===== config.mk =====
export PLATFORM = asap7
export DESIGN_NAME = dmem_port_arbiter
export DESIGN_NICKNAME = d
export VERILOG_FILES = /design/src/rtl/dmem_arb_pkg.sv /design/src/rtl/dmem_rr_pick.sv /design/src/rtl/dmem_port_arbiter.sv
export SDC_FILE = /design/constraint.sdc
export NUM_CORES = 1
export LEC_CHECK = 0
export ABC_AREA = 1
export BUFFER_PORTS_ARGS = -buffer_cell BUFx2_ASAP7_75t_R
export CAP_MARGIN = 20
export CORE_MARGIN = 2
export CORE_UTILIZATION = 47
export CORNER = WC
export DETAILED_ROUTE_END_ITERATION = 10
export GPL_TIMING_DRIVEN = 0
export PLACE_DENSITY = 0.87
export SYNTH_ARGS = -nofsm -noshare
export SYNTH_HDL_FRONTEND = slang
export SYNTH_SLANG_ARGS = --single-unit

===== constraint.sdc =====
# times in ps, capacitances in fF
create_clock -name clock -period 360 [get_ports clock]
set_input_delay 36 -clock clock [delete_from_list [all_inputs] [get_ports clock]]
set_output_delay 36 -clock clock [all_outputs]
set_load 0.5 [all_outputs]

===== src/rtl/dmem_arb_pkg.sv =====
// Shared types and defaults for the two-port data-memory arbiter.
package dmem_arb_pkg;

    typedef enum logic [1:0] {
        ST_IDLE   = 2'b00,
        ST_ACCESS = 2'b01,
        ST_WAIT   = 2'b10,
        ST_RESP   = 2'b11
    } arb_state_e;

    localparam int P_CPU = 0;
    localparam int P_LDR = 1;

    localparam int DEF_ADDR_W     = 32;
    localparam int DEF_DATA_W     = 32;
    localparam int DEF_DEPTH      = 256;
    localparam int DEF_MEM_RD_LAT = 1;

    // Index of the granted port from a one-hot (or empty) grant vector.
    function automatic logic grant_index(input logic [1:0] grant);
        return grant[P_LDR];
    endfunction

endpackage


===== src/rtl/dmem_rr_pick.sv =====
// Combinational two-way round-robin picker; the pointer register lives in the caller.
module dmem_rr_pick (
    input  logic [1:0] valid_i,
    input  logic       rr_ptr_i,
    output logic [1:0] grant_o
);

    // Single requester always wins; on contention the pointer selects the winner.
    always_comb begin
        grant_o = 2'b00;
        case (valid_i)
            2'b01:   grant_o = 2'b01;
            2'b10:   grant_o = 2'b10;
            2'b11:   grant_o = rr_ptr_i ? 2'b10 : 2'b01;
            default: grant_o = 2'b00;
        endcase
    end

endmodule


===== src/rtl/dmem_port_arbiter.sv =====
// Arbitrates CPU and loader access to a single-port data memory, one transaction at a time.
// Optional address range checking is enabled by defining DMEM_BOUNDS_CHECK_EN.
module dmem_port_arbiter
    import dmem_arb_pkg::*;
#(
    parameter int ADDR_W     = DEF_ADDR_W,
    parameter int DATA_W     = DEF_DATA_W,
    parameter int DEPTH      = DEF_DEPTH,
    parameter int MEM_RD_LAT = DEF_MEM_RD_LAT
) (
    input  logic              clock,
    input  logic              reset,

    input  logic              p0_valid,
    output logic              p0_ready,
    input  logic              p0_write,
    input  logic [ADDR_W-1:0] p0_addr,
    input  logic [DATA_W-1:0] p0_wdata,
    output logic              p0_rvalid,
    input  logic              p0_rready,
    output logic [DATA_W-1:0] p0_rdata,
    output logic              p0_err,

    input  logic              p1_valid,
    output logic              p1_ready,
    input  logic              p1_write,
    input  logic [ADDR_W-1:0] p1_addr,
    input  logic [DATA_W-1:0] p1_wdata,
    output logic              p1_rvalid,
    input  logic              p1_rready,
    output logic [DATA_W-1:0] p1_rdata,
    output logic              p1_err,

    output logic              mem_write,
    output logic              mem_read,
    output logic [ADDR_W-1:0] mem_addr,
    output logic [DATA_W-1:0] mem_wdata,
    input  logic [DATA_W-1:0] mem_rdata
);

`ifdef DMEM_BOUNDS_CHECK_EN
    localparam logic BOUNDS_EN = 1'b1;
`else
    localparam logic BOUNDS_EN = 1'b0;
`endif

    localparam int                CNT_W    = (MEM_RD_LAT > 1) ? $clog2(MEM_RD_LAT) : 1;
    localparam logic [CNT_W-1:0]  LAT_LAST = CNT_W'(MEM_RD_LAT - 1);
    localparam logic [ADDR_W:0]   DEPTH_X  = (ADDR_W + 1)'(DEPTH);

    arb_state_e        state_q, state_d;
    logic              rr_ptr_q, rr_ptr_d;
    logic              idx_q, idx_d;
    logic              write_q, write_d;
    logic [ADDR_W-1:0] addr_q, addr_d;
    logic [DATA_W-1:0] wdata_q, wdata_d;
    logic [DATA_W-1:0] rdata_q, rdata_d;
    logic              err_q, err_d;
    logic [CNT_W-1:0]  cnt_q, cnt_d;

    logic [1:0]        req_valid_s;
    logic [1:0]        grant_s;
    logic              oob_s;
    logic              sel_rready_s;
    logic              mem_active_s;

    assign req_valid_s = {p1_valid, p0_valid};

    dmem_rr_pick u_pick (
        .valid_i  (req_valid_s),
        .rr_ptr_i (rr_ptr_q),
        .grant_o  (grant_s)
    );

    // Out-of-range flag for the latched address; constant 0 when checking is compiled out.
    always_comb begin
        if (BOUNDS_EN) begin
            oob_s = ({1'b0, addr_q} >= DEPTH_X);
        end else begin
            oob_s = 1'b0;
        end
        sel_rready_s = idx_q ? p1_rready : p0_rready;
    end

    // State and transaction registers; reset abandons any transaction in flight.
    always_ff @(posedge clock) begin
        if (reset) begin
            state_q  <= ST_IDLE;
            rr_ptr_q <= 1'b0;
            idx_q    <= 1'b0;
            write_q  <= 1'b0;
            addr_q   <= {ADDR_W{1'b0}};
            wdata_q  <= {DATA_W{1'b0}};
            rdata_q  <= {DATA_W{1'b0}};
            err_q    <= 1'b0;
            cnt_q    <= {CNT_W{1'b0}};
        end else begin
            state_q  <= state_d;
            rr_ptr_q <= rr_ptr_d;
            idx_q    <= idx_d;
            write_q  <= write_d;
            addr_q   <= addr_d;
            wdata_q  <= wdata_d;
            rdata_q  <= rdata_d;
            err_q    <= err_d;
            cnt_q    <= cnt_d;
        end
    end

    // Next-state logic for the IDLE -> ACCESS -> (WAIT) -> RESP cycle.
    always_comb begin
        state_d  = state_q;
        rr_ptr_d = rr_ptr_q;
        idx_d    = idx_q;
        write_d  = write_q;
        addr_d   = addr_q;
        wdata_d  = wdata_q;
        rdata_d  = rdata_q;
        err_d    = err_q;
        cnt_d    = cnt_q;
        case (state_q)
            ST_IDLE: begin
                if (grant_s != 2'b00) begin
                    idx_d    = grant_index(grant_s);
                    rr_ptr_d = ~grant_index(grant_s);
                    state_d  = ST_ACCESS;
                    if (grant_s[P_LDR]) begin
                        write_d = p1_write;
                        addr_d  = p1_addr;
                        wdata_d = p1_wdata;
                    end else begin
                        write_d = p0_write;
                        addr_d  = p0_addr;
                        wdata_d = p0_wdata;
                    end
                end else begin
                    state_d = ST_IDLE;
                end
            end
            ST_ACCESS: begin
                cnt_d = {CNT_W{1'b0}};
                if (oob_s) begin
                    err_d   = 1'b1;
                    rdata_d = {DATA_W{1'b0}};
                    state_d = ST_RESP;
                end else if (write_q) begin
                    err_d   = 1'b0;
                    rdata_d = {DATA_W{1'b0}};
                    state_d = ST_RESP;
                end else begin
                    err_d   = 1'b0;
                    state_d = ST_WAIT;
                end
            end
            ST_WAIT: begin
                if (cnt_q == LAT_LAST) begin
                    rdata_d = mem_rdata;
                    state_d = ST_RESP;
                end else begin
                    cnt_d = cnt_q + CNT_W'(1);
                end
            end
            ST_RESP: begin
                if (sel_rready_s) begin
                    state_d = ST_IDLE;
                end else begin
                    state_d = ST_RESP;
                end
            end
            default: begin
                state_d = ST_IDLE;
            end
        endcase
    end

    // Output decode: memory strobes from the latched request, response muxed to the winner.
    always_comb begin
        mem_active_s = ((state_q == ST_ACCESS) && !oob_s) || (state_q == ST_WAIT);
        mem_write    = (state_q == ST_ACCESS) && write_q && !oob_s;
        mem_read     = mem_active_s && !write_q;
        mem_addr     = mem_active_s ? addr_q : {ADDR_W{1'b0}};
        mem_wdata    = (mem_active_s && write_q) ? wdata_q : {DATA_W{1'b0}};

        p0_ready  = (state_q == ST_IDLE) && grant_s[P_CPU] && !reset;
        p1_ready  = (state_q == ST_IDLE) && grant_s[P_LDR] && !reset;
        p0_rvalid = (state_q == ST_RESP) && (idx_q == 1'b0);
        p1_rvalid = (state_q == ST_RESP) && (idx_q == 1'b1);
        p0_rdata  = p0_rvalid ? rdata_q : {DATA_W{1'b0}};
        p1_rdata  = p1_rvalid ? rdata_q : {DATA_W{1'b0}};
        p0_err    = p0_rvalid && err_q;
        p1_err    = p1_rvalid && err_q;
    end

endmodule


==> Yosys cells after proc, flatten, opt, wreduce, memory -nomap -nowiden <==
Index checks and enable logic that the tools add are counted.
{ "totals": {"reg_bits": 102, "wordCells": 56, "input_bits": 168, "output_inout_bits": 136} }
{ "classes": {"eq_ne": 8, "n_addsub": 1, "bitwise": 2, "n_mux": 20, "n_reduce_logical": 17} }
{ "op_table": {"columns": ["operator", "n"], "rows": [
  ["$mux 32", 8],
  ["$pmux 32 s2", 1],
  ["$logic_and 1x1->1", 9],
  ["$eq 2x2->1 const B", 4],
  ["$pmux 2 s4", 1],
  ["$mux 2", 3],
  ["$pmux 2 s3", 1],
  ["$mux 1", 5],
  ["$eq 2x1->1 const B", 2],
  ["$ne 2x2->1 const B", 2],
  ["$reduce_bool 2->1", 2],
  ["$reduce_and 3->1", 1],
  ["$logic_not 1->1", 2],
  ["$logic_not 2->1", 1],
  ["$not 1->1", 2],
  ["$pmux 1 s2", 1],
  ["$reduce_and 2->1", 1],
  ["$add 1x1->1 const B", 1],
  ["$logic_or 1x1->1", 1]
]} }

==> Depth between registers and ports, before layout <==
Gate-level depths: netlist of run 1.
{ "depth": {"depth_word": 5, "ltp_mapped": 7} }

==> Modules after synthesis <==
A second synthesis of run 1 with hierarchy kept.
{ "hier_totals": {"cells_unflattened": 897, "hier_area_um2": 105.472} }
{ "by_module_without_submodules": {"columns": ["module", "cells_each", "area_per_inst_um2", "n_inst", "seq_area_each_um2"], "rows": [
  ["dmem_port_arbiter", 892, 105.078, 1, 29.452],
  ["dmem_rr_pick", 5, 0.394, 1, 0.000]
]} }

==> Least setup slack after synthesis of run 1 <==
No wires, ideal clock.
{ "synth_timing": {"kind": "register to output", "startpoint": "reg state_q[0]", "endpoint": "out mem_wdata[10]", "stages_incl_launch_ff": 7, "path_buffers": 1, "path_slack_ps": -3.1, "arrival_ps": 327.1, "path_cell_list": "DFFHQNx1 > INVx2 > NAND2x1 > NAND2x2 > NAND2x2 > BUFx3 > NOR2x1"} }
{ "synth_between": {"elab_chain_len": 4} }
{ "synth_rtl": {"columns": ["item", "line_no", "text"], "rows": [
  ["start, declared", "dmem_port_arbiter.sv:51", "arb_state_e state_q, state_d;"],
  ["start signal, assigned", "dmem_port_arbiter.sv:98", "state_q <= state_d;"],
  ["$eq 2x1->1 / $eq 2x2->1 (equally long branches)", "dmem_port_arbiter.sv:178", "mem_active_s = ((state_q == ST_ACCESS) && !oob_s) || (state_q == ST_WAIT);"],
  ["$logic_or 1x1->1 (*)", "dmem_port_arbiter.sv:178", null],
  ["$logic_and 1x1->1 (*)", "dmem_port_arbiter.sv:182", "mem_wdata = (mem_active_s && write_q) ? wdata_q : {DATA_W{1'b0}};"],
  ["$mux 32 (*)", "dmem_port_arbiter.sv:182", null],
  ["end, declared", "dmem_port_arbiter.sv:37", "output logic [DATA_W-1:0] mem_wdata,"]
]} }
Every way passes the cells marked *; elsewhere a longest branch is shown, timed or not.

==> Worst setup path in the final report of run 1 <==
{ "layout_timing": {"startpoint": "reg state_q[0]", "endpoint": "out mem_wdata[7]"} }
Same word-level chain as after synthesis.

==> results of run 1 <==
-- registers in the layout, summed over array words and instances, names as in the netlist --
register	count
addr_q	32
idx_q	1
rdata_q	32
rr_ptr_q	1
state_q	2
wdata_q	32
write_q	1
-- worst max path at each step --
stage | start | endpoint | slack (ps) | depth (start not counted)
CTS | state_q[0]$_SDFF_PP0_ | mem_wdata[10] | -122 | 8
floorplan | state_q[0]$_SDFF_PP0_ | mem_wdata[10] | -3 | 6
detailed placement | state_q[0]$_SDFF_PP0_ | mem_wdata[10] | -84 | 7
finish | state_q[0]$_SDFF_PP0_ | mem_wdata[7] | -123 | 8
global placement | state_q[0]$_SDFF_PP0_ | mem_wdata[22] | -84 | 7
global route | state_q[0]$_SDFF_PP0_ | mem_wdata[7] | -139 | 8
-- cells by family after synthesis --
logic type | Yosys count | share of synthesized area
AOI/OAI and AO/OA | 238 | 0.2738
other | 1 | 0.0004140
and+or+nand+nor | 340 | 0.3083
DFF | 101 | 0.2787
buffers and inverters | 272 | 0.1388
-- layer usage --
layer | global-route usage | vias to the layer above
M7 | 0 | -
M6 | 0 | 0
M5 | 0.03888 | 2
M4 | 0.06040 | 188
M3 | 0.2641 | 899
M2 | 0.2311 | 5581
M1 | - | 4075
-- layout by cell type (no fill, tap or decap), drive strengths merged --
cell type  instances
NAND2             94
NOR2              69
INV              196
BUF              651
NAND3             33
OR3               32
NOR3               1
DFFHQN           101
AOI211            35
AND2              97
TIELO              2
AOI21            106
CKINVDC            1
OR2               12
OAI21             67
AND3               4
AO21              30
-- area by class of cell --
type / instances / area, um2
Fill cell: 818 / 45.65
Tap cell: 108 / 3.149
Clock inverter: 2 / 0.4666
Inverter: 195 / 8.704
Clock buffer: 14 / 2.508
Tie cell: 2 / 0.08748
Timing Repair Buffer: 564 / 50.59
Buffer: 73 / 8.690
Sequential cell: 101 / 29.45
Multi-Input combinational cell: 580 / 68.00
-- tightest hold or removal path, stage by stage --
cell     delay, ps
BUFx2           23
BUFx2           26
INVx1           10
OR3x1           23
AOI21x1         14
-- where the power goes --
part           total [mW]  switching, mW  internal (mW)
Clock               0.214         0.0985          0.116
Sequential          0.330         0.0178          0.312
Combinational       0.445          0.232          0.210
Total               0.989          0.348          0.638
-- timing repair --
action,CTS,global route
gates cloned,16,6
pin swaps,8,7
hold endpoints to repair,99,1
setup buffers,34,22
endpoints found under the setup margin,217,232
hold buffers,194,1
gates resized for setup,283,190
==> impl_metrics.csv, run 1 <==
group,metric,value,unit
synth,synth_common_cells,"INVx1, AOI21x1, DFFHQNx1, AND2x2, NAND2x1",
synth,yosys.area.top_type,"DFFHQNx1",
setup_path,crit_fanout,5,
route,routed_via_density,6.556,
timing,setup_viol,211,
floorplanning,die_x,18.99,um
run,cap_violations,0,
cts,clock-sinks,101,
status,status,"complete, but fails checks",
route,wl,4.074,mm
hold_path,hold_path_depth,5,
timing,period_needed,483.4,ps
route,ant_nets,0,
floorplanning,ios,304,
pwr,power.total,0.9893,mW
timing,rsz0062_at_grt,"true",
synth,seq_area_frac_synth,0.2787,
synth,synthTopCellsByArea,"DFFHQNx1, AOI21x1, AND2x2",
setup_path,timing.rr.start,"state_q[1]$_SDFF_PP0_",
timing,finalCritPeriodShare,1.343,
setup_path,cpMostUsedCell,"NAND2x2",
global_route,grt_max_degree,18,
placed_design,gp_congestion,0.5807,
route,m4_length,534,um
global_route,globalRouteOverflowTotal,0,
cts,h-tree-depth,3,
synth,syn_area,105.7,um2
floorplanning,rows,54,
floorplanning,start_util,0.4862,
timing,timing.final.ws_setup,-123.4,ps
global_route,grt_pass1_wl,5.689,mm
global_route,track_usage,0.1224,
hold_path,worstHoldPathType,"in2reg",
synth,yosysMostFrequentCell,"INVx1",
timing,timing.max_slew.rel_slack,0.6609,
synth,yosys.area.top_type_share,0.2787,
route,wl_m3,2.092,mm
synth,synth_warnings,1,
timing,finalSetupTns,-15549,ps
setup_path,r2r_slack,-60,ps
cts,path_clk_slew,50,ps
cells_and_area,final_cell_area,171.7,um2
cells_and_area,fin_nets,1694,
timing,worst_slew_pin_slew,108.5,ps
status,violations,"setup timing",
setup_path,cp_slowest_cell,"DFFHQNx1",
hold_path,hold_end,"rdata_q[24]$_SDFFE_PP0P_",
synth,synthFlopType,"DFFHQNx1",
route,m2_length,1.238,mm
placed_design,place_inst,1360,
global_route,grt_pass1_vias,10380,
placed_design,preCtsSetupSlack,-84.45,ps
placed_design,portBuffers,299,
setup_path,r2r_cells,10,
route,vias,10750,
synth,syn_avg_cell_area,0.1110,um2
floorplanning,die-area,360.7,um2
timing,fin_worst_skew,9.234,ps
pwr,powerDensity,5763,nW/um2
setup_path,critPathKind,"reg2out",
cts,clockBufferDepth,2,
cts,cts_tree,"done",
timing,slew_viol_final,0,
setup_path,cp_num_buf_inv,4,
setup_path,crit_chain,"BUFx3 > NAND2x2 > NAND2x2 > NAND2x2 > BUFx6f > BUFx12f > NOR2x2 > BUFx3",
placed_design,hpwlAfterDp,2.447,mm
timing,fin_hold_ws,4.506,ps
timing,clock.fmax,2069,MHz
route,drt_first_iter_violations,157,
cells_and_area,drive_above_1_share,0.5258,
hold_path,hp-start,"mem_rdata[24]",
setup_path,arrival,447,ps
cells_and_area,diodes,0,
route,drtPass1Iterations,4,
floorplanning,core,217.3,um2
synth,ys_types,23,
floorplanning,chipHeight,18.99,um
synth,syn_inst,952,
cts,cts_made_buffers,9,
setup_path,crit_path_end_kind,"output pin",
setup_path,worstReg2RegEnd,"wdata_q[20]$_SDFFE_PP0P_",
synth,async_flop_share,0,
route,drt-wirelength-per-cell,2.486,um
cells_and_area,fin_util,0.7899,
cells_and_area,finalNonFillerCells,1639,
setup_path,cp_data_required_time,324,ps
timing,finalHoldViolCount,0,
setup_path,critical-path-top-delay-family,"buffers and inverters",
cts,root_buffer,"BUFx4",
route,drc,0,
cts,clkLatencyLatePin,100,ps
synth,ys_seq_elements,101,
setup_path,critPathMaxStageDelay,104,ps
pwr,p_leak,2804,nW
setup_path,setup.worst_path.start_class,"flop",
placed_design,dpl_cell_area,130.7,um2
cells_and_area,area_growth,62.45,%
pwr,ir_drop,0.003019,V
No activity file was read; power rests on OpenSTA's default activity.
==> run 2: changes to the inputs <==
--- a/config.mk
+++ b/config.mk
@@ -8,7 +8,7 @@
 export ABC_AREA = 1
 export BUFFER_PORTS_ARGS = -buffer_cell BUFx2_ASAP7_75t_R
 export CAP_MARGIN = 20
-export CORE_MARGIN = 2
+export CORE_MARGIN = 1.5
 export CORE_UTILIZATION = 47
 export CORNER = WC
 export DETAILED_ROUTE_END_ITERATION = 10
==> run 2 against run 1 <==
The run still ends with setup timing unresolved. Flip-flop and latch count unchanged. Design area down 3.1%. Die area is 10% lower. Worst hold slack better by 1.1 ps. Clock power shrank 10%. Clock skew fell by 1.7 ps. Count of clock-buffer cells in the layout down 2. Power is 1.9% lower. Non-clock buffer count decreased by 3. First-iteration DRC count decreased by 13%. Final cell count shrank 0.18%.
==> impl_metrics.csv, run 2 (synthesis gave the netlist of run 1 again) <==
group,metric,value,unit
status,status,"complete, but fails checks",
status,violations,"setup timing",
setup_path,cp_slowest_cell,"DFFHQNx1",
cts,clkLatencyLatePin,99,ps
placed_design,hpwlAfterDp,2.280,mm
cells_and_area,area_growth,57.39,%
route,drt_first_iter_violations,137,
global_route,use_m4,0.05879,
route,ant_nets,0,
hold_path,worstHoldPathType,"in2reg",
timing,finalCritPeriodShare,1.338,
floorplanning,core,222.1,um2
timing,fin_worst_skew,7.538,ps
setup_path,cpMostUsedCell,"NAND2x2",
global_route,track_usage,0.1288,
cts,clock-sinks,101,
route,vias,10660,
floorplanning,die_x,17.99,um
cells_and_area,drive_above_1_share,0.5433,
floorplanning,start_util,0.4757,
cts,root_buffer,"BUFx4",
timing,timing.final.ws_setup,-121.7,ps
cells_and_area,mostFrequentLayoutCell,"BUFx2",
cts,path_clk_slew,48,ps
global_route,grt_max_degree,18,
cts,clockBufferDepth,2,
placed_design,portBuffers,299,
hold_path,hp-start,"mem_rdata[28]",
route,wl,3.895,mm
floorplanning,chipHeight,17.99,um
pwr,power.total,0.9706,mW
setup_path,critPathMaxStageDelay,106,ps
global_route,globalRouteOverflowTotal,0,
timing,clock.fmax,2076,MHz
pwr,ir_drop,0.002948,V
timing,fin_hold_ws,5.642,ps
cells_and_area,diodes,0,
setup_path,timing.rr.start,"state_q[1]$_SDFF_PP0_",
setup_path,arrival,446,ps
cells_and_area,fin_nets,1689,
setup_path,cp_num_buf_inv,3,
timing,finalHoldViolCount,0,
setup_path,cp_data_required_time,324,ps
setup_path,critical-path-top-delay-family,"buffers and inverters",
run,cap_violations,0,
cts,h-tree-depth,3,
global_route,top_usage_layer,"M3",
pwr,powerDensity,5836,nW/um2
timing,setup_viol,229,
setup_path,r2r_cells,11,
global_route,gr-usage-m2,0.2503,
floorplanning,ios,304,
global_route,grtUsagem3,0.2766,
setup_path,crit_path_end_kind,"output pin",
cells_and_area,fin_util,0.7487,
route,routed_via_density,6.513,
setup_path,worstReg2RegEnd,"wdata_q[17]$_SDFFE_PP0P_",
route,drt-wirelength-per-cell,2.381,um
placed_design,gp_congestion,0.5690,
hold_path,hold_end,"rdata_q[28]$_SDFFE_PP0P_",
route,drc,0,
cells_and_area,final_cell_mix,"BUFx2, INVx1, AOI21x1",
timing,slew_viol_final,0,
floorplanning,rows,55,
setup_path,crit_fanout,8,
setup_path,crit_chain,"BUFx3 > NAND2x2 > NAND2x2 > NAND2x2 > BUFx6f > NOR2x2 > BUFx3",
route,drtPass1Iterations,4,
setup_path,setup.worst_path.start_class,"flop",
timing,timing.max_slew.rel_slack,0.5890,
setup_path,critPathKind,"reg2out",
cts,cts_tree,"done",
timing,rsz0062_at_grt,"true",
pwr,p_leak,2505,nW
cells_and_area,reg_top3,"addr_q: 32 flops, rdata_q: 32 flops, wdata_q: 32 flops",
global_route,grt_pass1_vias,10200,
floorplanning,die-area,323.7,um2
timing,period_needed,481.7,ps
setup_path,r2r_slack,-76,ps
hold_path,hold_path_depth,5,
global_route,grt_pass1_wl,5.344,mm
cts,cts_made_buffers,9,
timing,worst_slew_pin_slew,131.5,ps
==> run 2: cell count changes in the layout (fill, tap and decap cells not counted), sizes merged <==
| cell | before | now |
|---|---|---|
| AND3 | 4 | 2 |
| CKINVDC | 1 | 0 |
| INV | 196 | 199 |
| BUF | 651 | 646 |
==> run 2: power by group <==
part           total, mW  internal (mW)  switching, mW
combinational      0.449          0.209          0.238
clock              0.192         0.0935         0.0986
sequential         0.330          0.312         0.0173
total              0.971          0.614          0.354
==> run 2: worst max path at each step <==
stage                               start             to  slack [ps]  depth (start not counted)
floorplan           state_q[0]$_SDFF_PP0_  mem_wdata[10]          -3                          6
global placement    state_q[0]$_SDFF_PP0_   mem_wdata[8]         -87                          7
detailed placement  state_q[0]$_SDFF_PP0_   mem_wdata[8]         -89                          7
CTS                 state_q[0]$_SDFF_PP0_   mem_wdata[8]        -128                          7
global route        state_q[0]$_SDFF_PP0_  mem_wdata[21]        -143                          7
finish              state_q[0]$_SDFF_PP0_  mem_wdata[19]        -122                          7
==> run 2: repair_timing <==
action | CTS | global route
endpoints found under the hold margin | 99 | 0
endpoints found under the setup margin | 217 | 231
pin swaps | 7 | 12
cloned | 13 | 7
setup buffers | 33 | 14
hold buffers | 194 | 0
gates resized for setup | 188 | 197
==> run 2: worst register-to-register path, stage by stage (launching register included) <==
cell	delay, ps
DFFHQNx1	88
BUFx6f	38
BUFx3	30
BUFx6f	26
NAND2x2	22
NOR2x2	24
BUFx3	33
BUFx6f	29
NOR2x2	40
BUFx6f	51
NAND2x2	20
OAI21x1	15
==> run 2: cell type report <==
cell class,count,area [um2]
buffer,75,8.179
clock buffer,12,1.997
clock inverter,4,0.3791
fill,831,55.83
inverter,195,8.777
multi-input combinational,578,67.11
sequential,101,29.45
tap,110,3.208
tie,2,0.08748
timing repair buffer,559,47.11
==> run 2: through the flow <==
step / instances / cell area, um2 / setup TNS (ps) / worst slack (ps)
final: 1636 / 166.3 / -18779 / -121.7
after global routing: 1636 / 166.3 / -22652 / -143.3
after CTS: 1618 / 156.3 / -15873 / -127.6
after detailed placement: 1362 / 130.7 / -8208 / -88.52
after global placement: 1362 / 130.7 / -7493 / -87.05
after floorplan: 953 / 105.7 / -94.01 / -3.134
==> run 2: routing by layer <==
| metal | part of all wire | vias to the layer above | routed length, um |
|---|---|---|---|
| M7 | 0 | - | 0 |
| M6 | 0 | 0 | 0 |
| M5 | 0.050 | 2 | 194 |
| M4 | 0.12 | 193 | 479 |
| M3 | 0.53 | 864 | 2054 |
| M2 | 0.30 | 5535 | 1167 |
| M1 | - | 4062 | - |
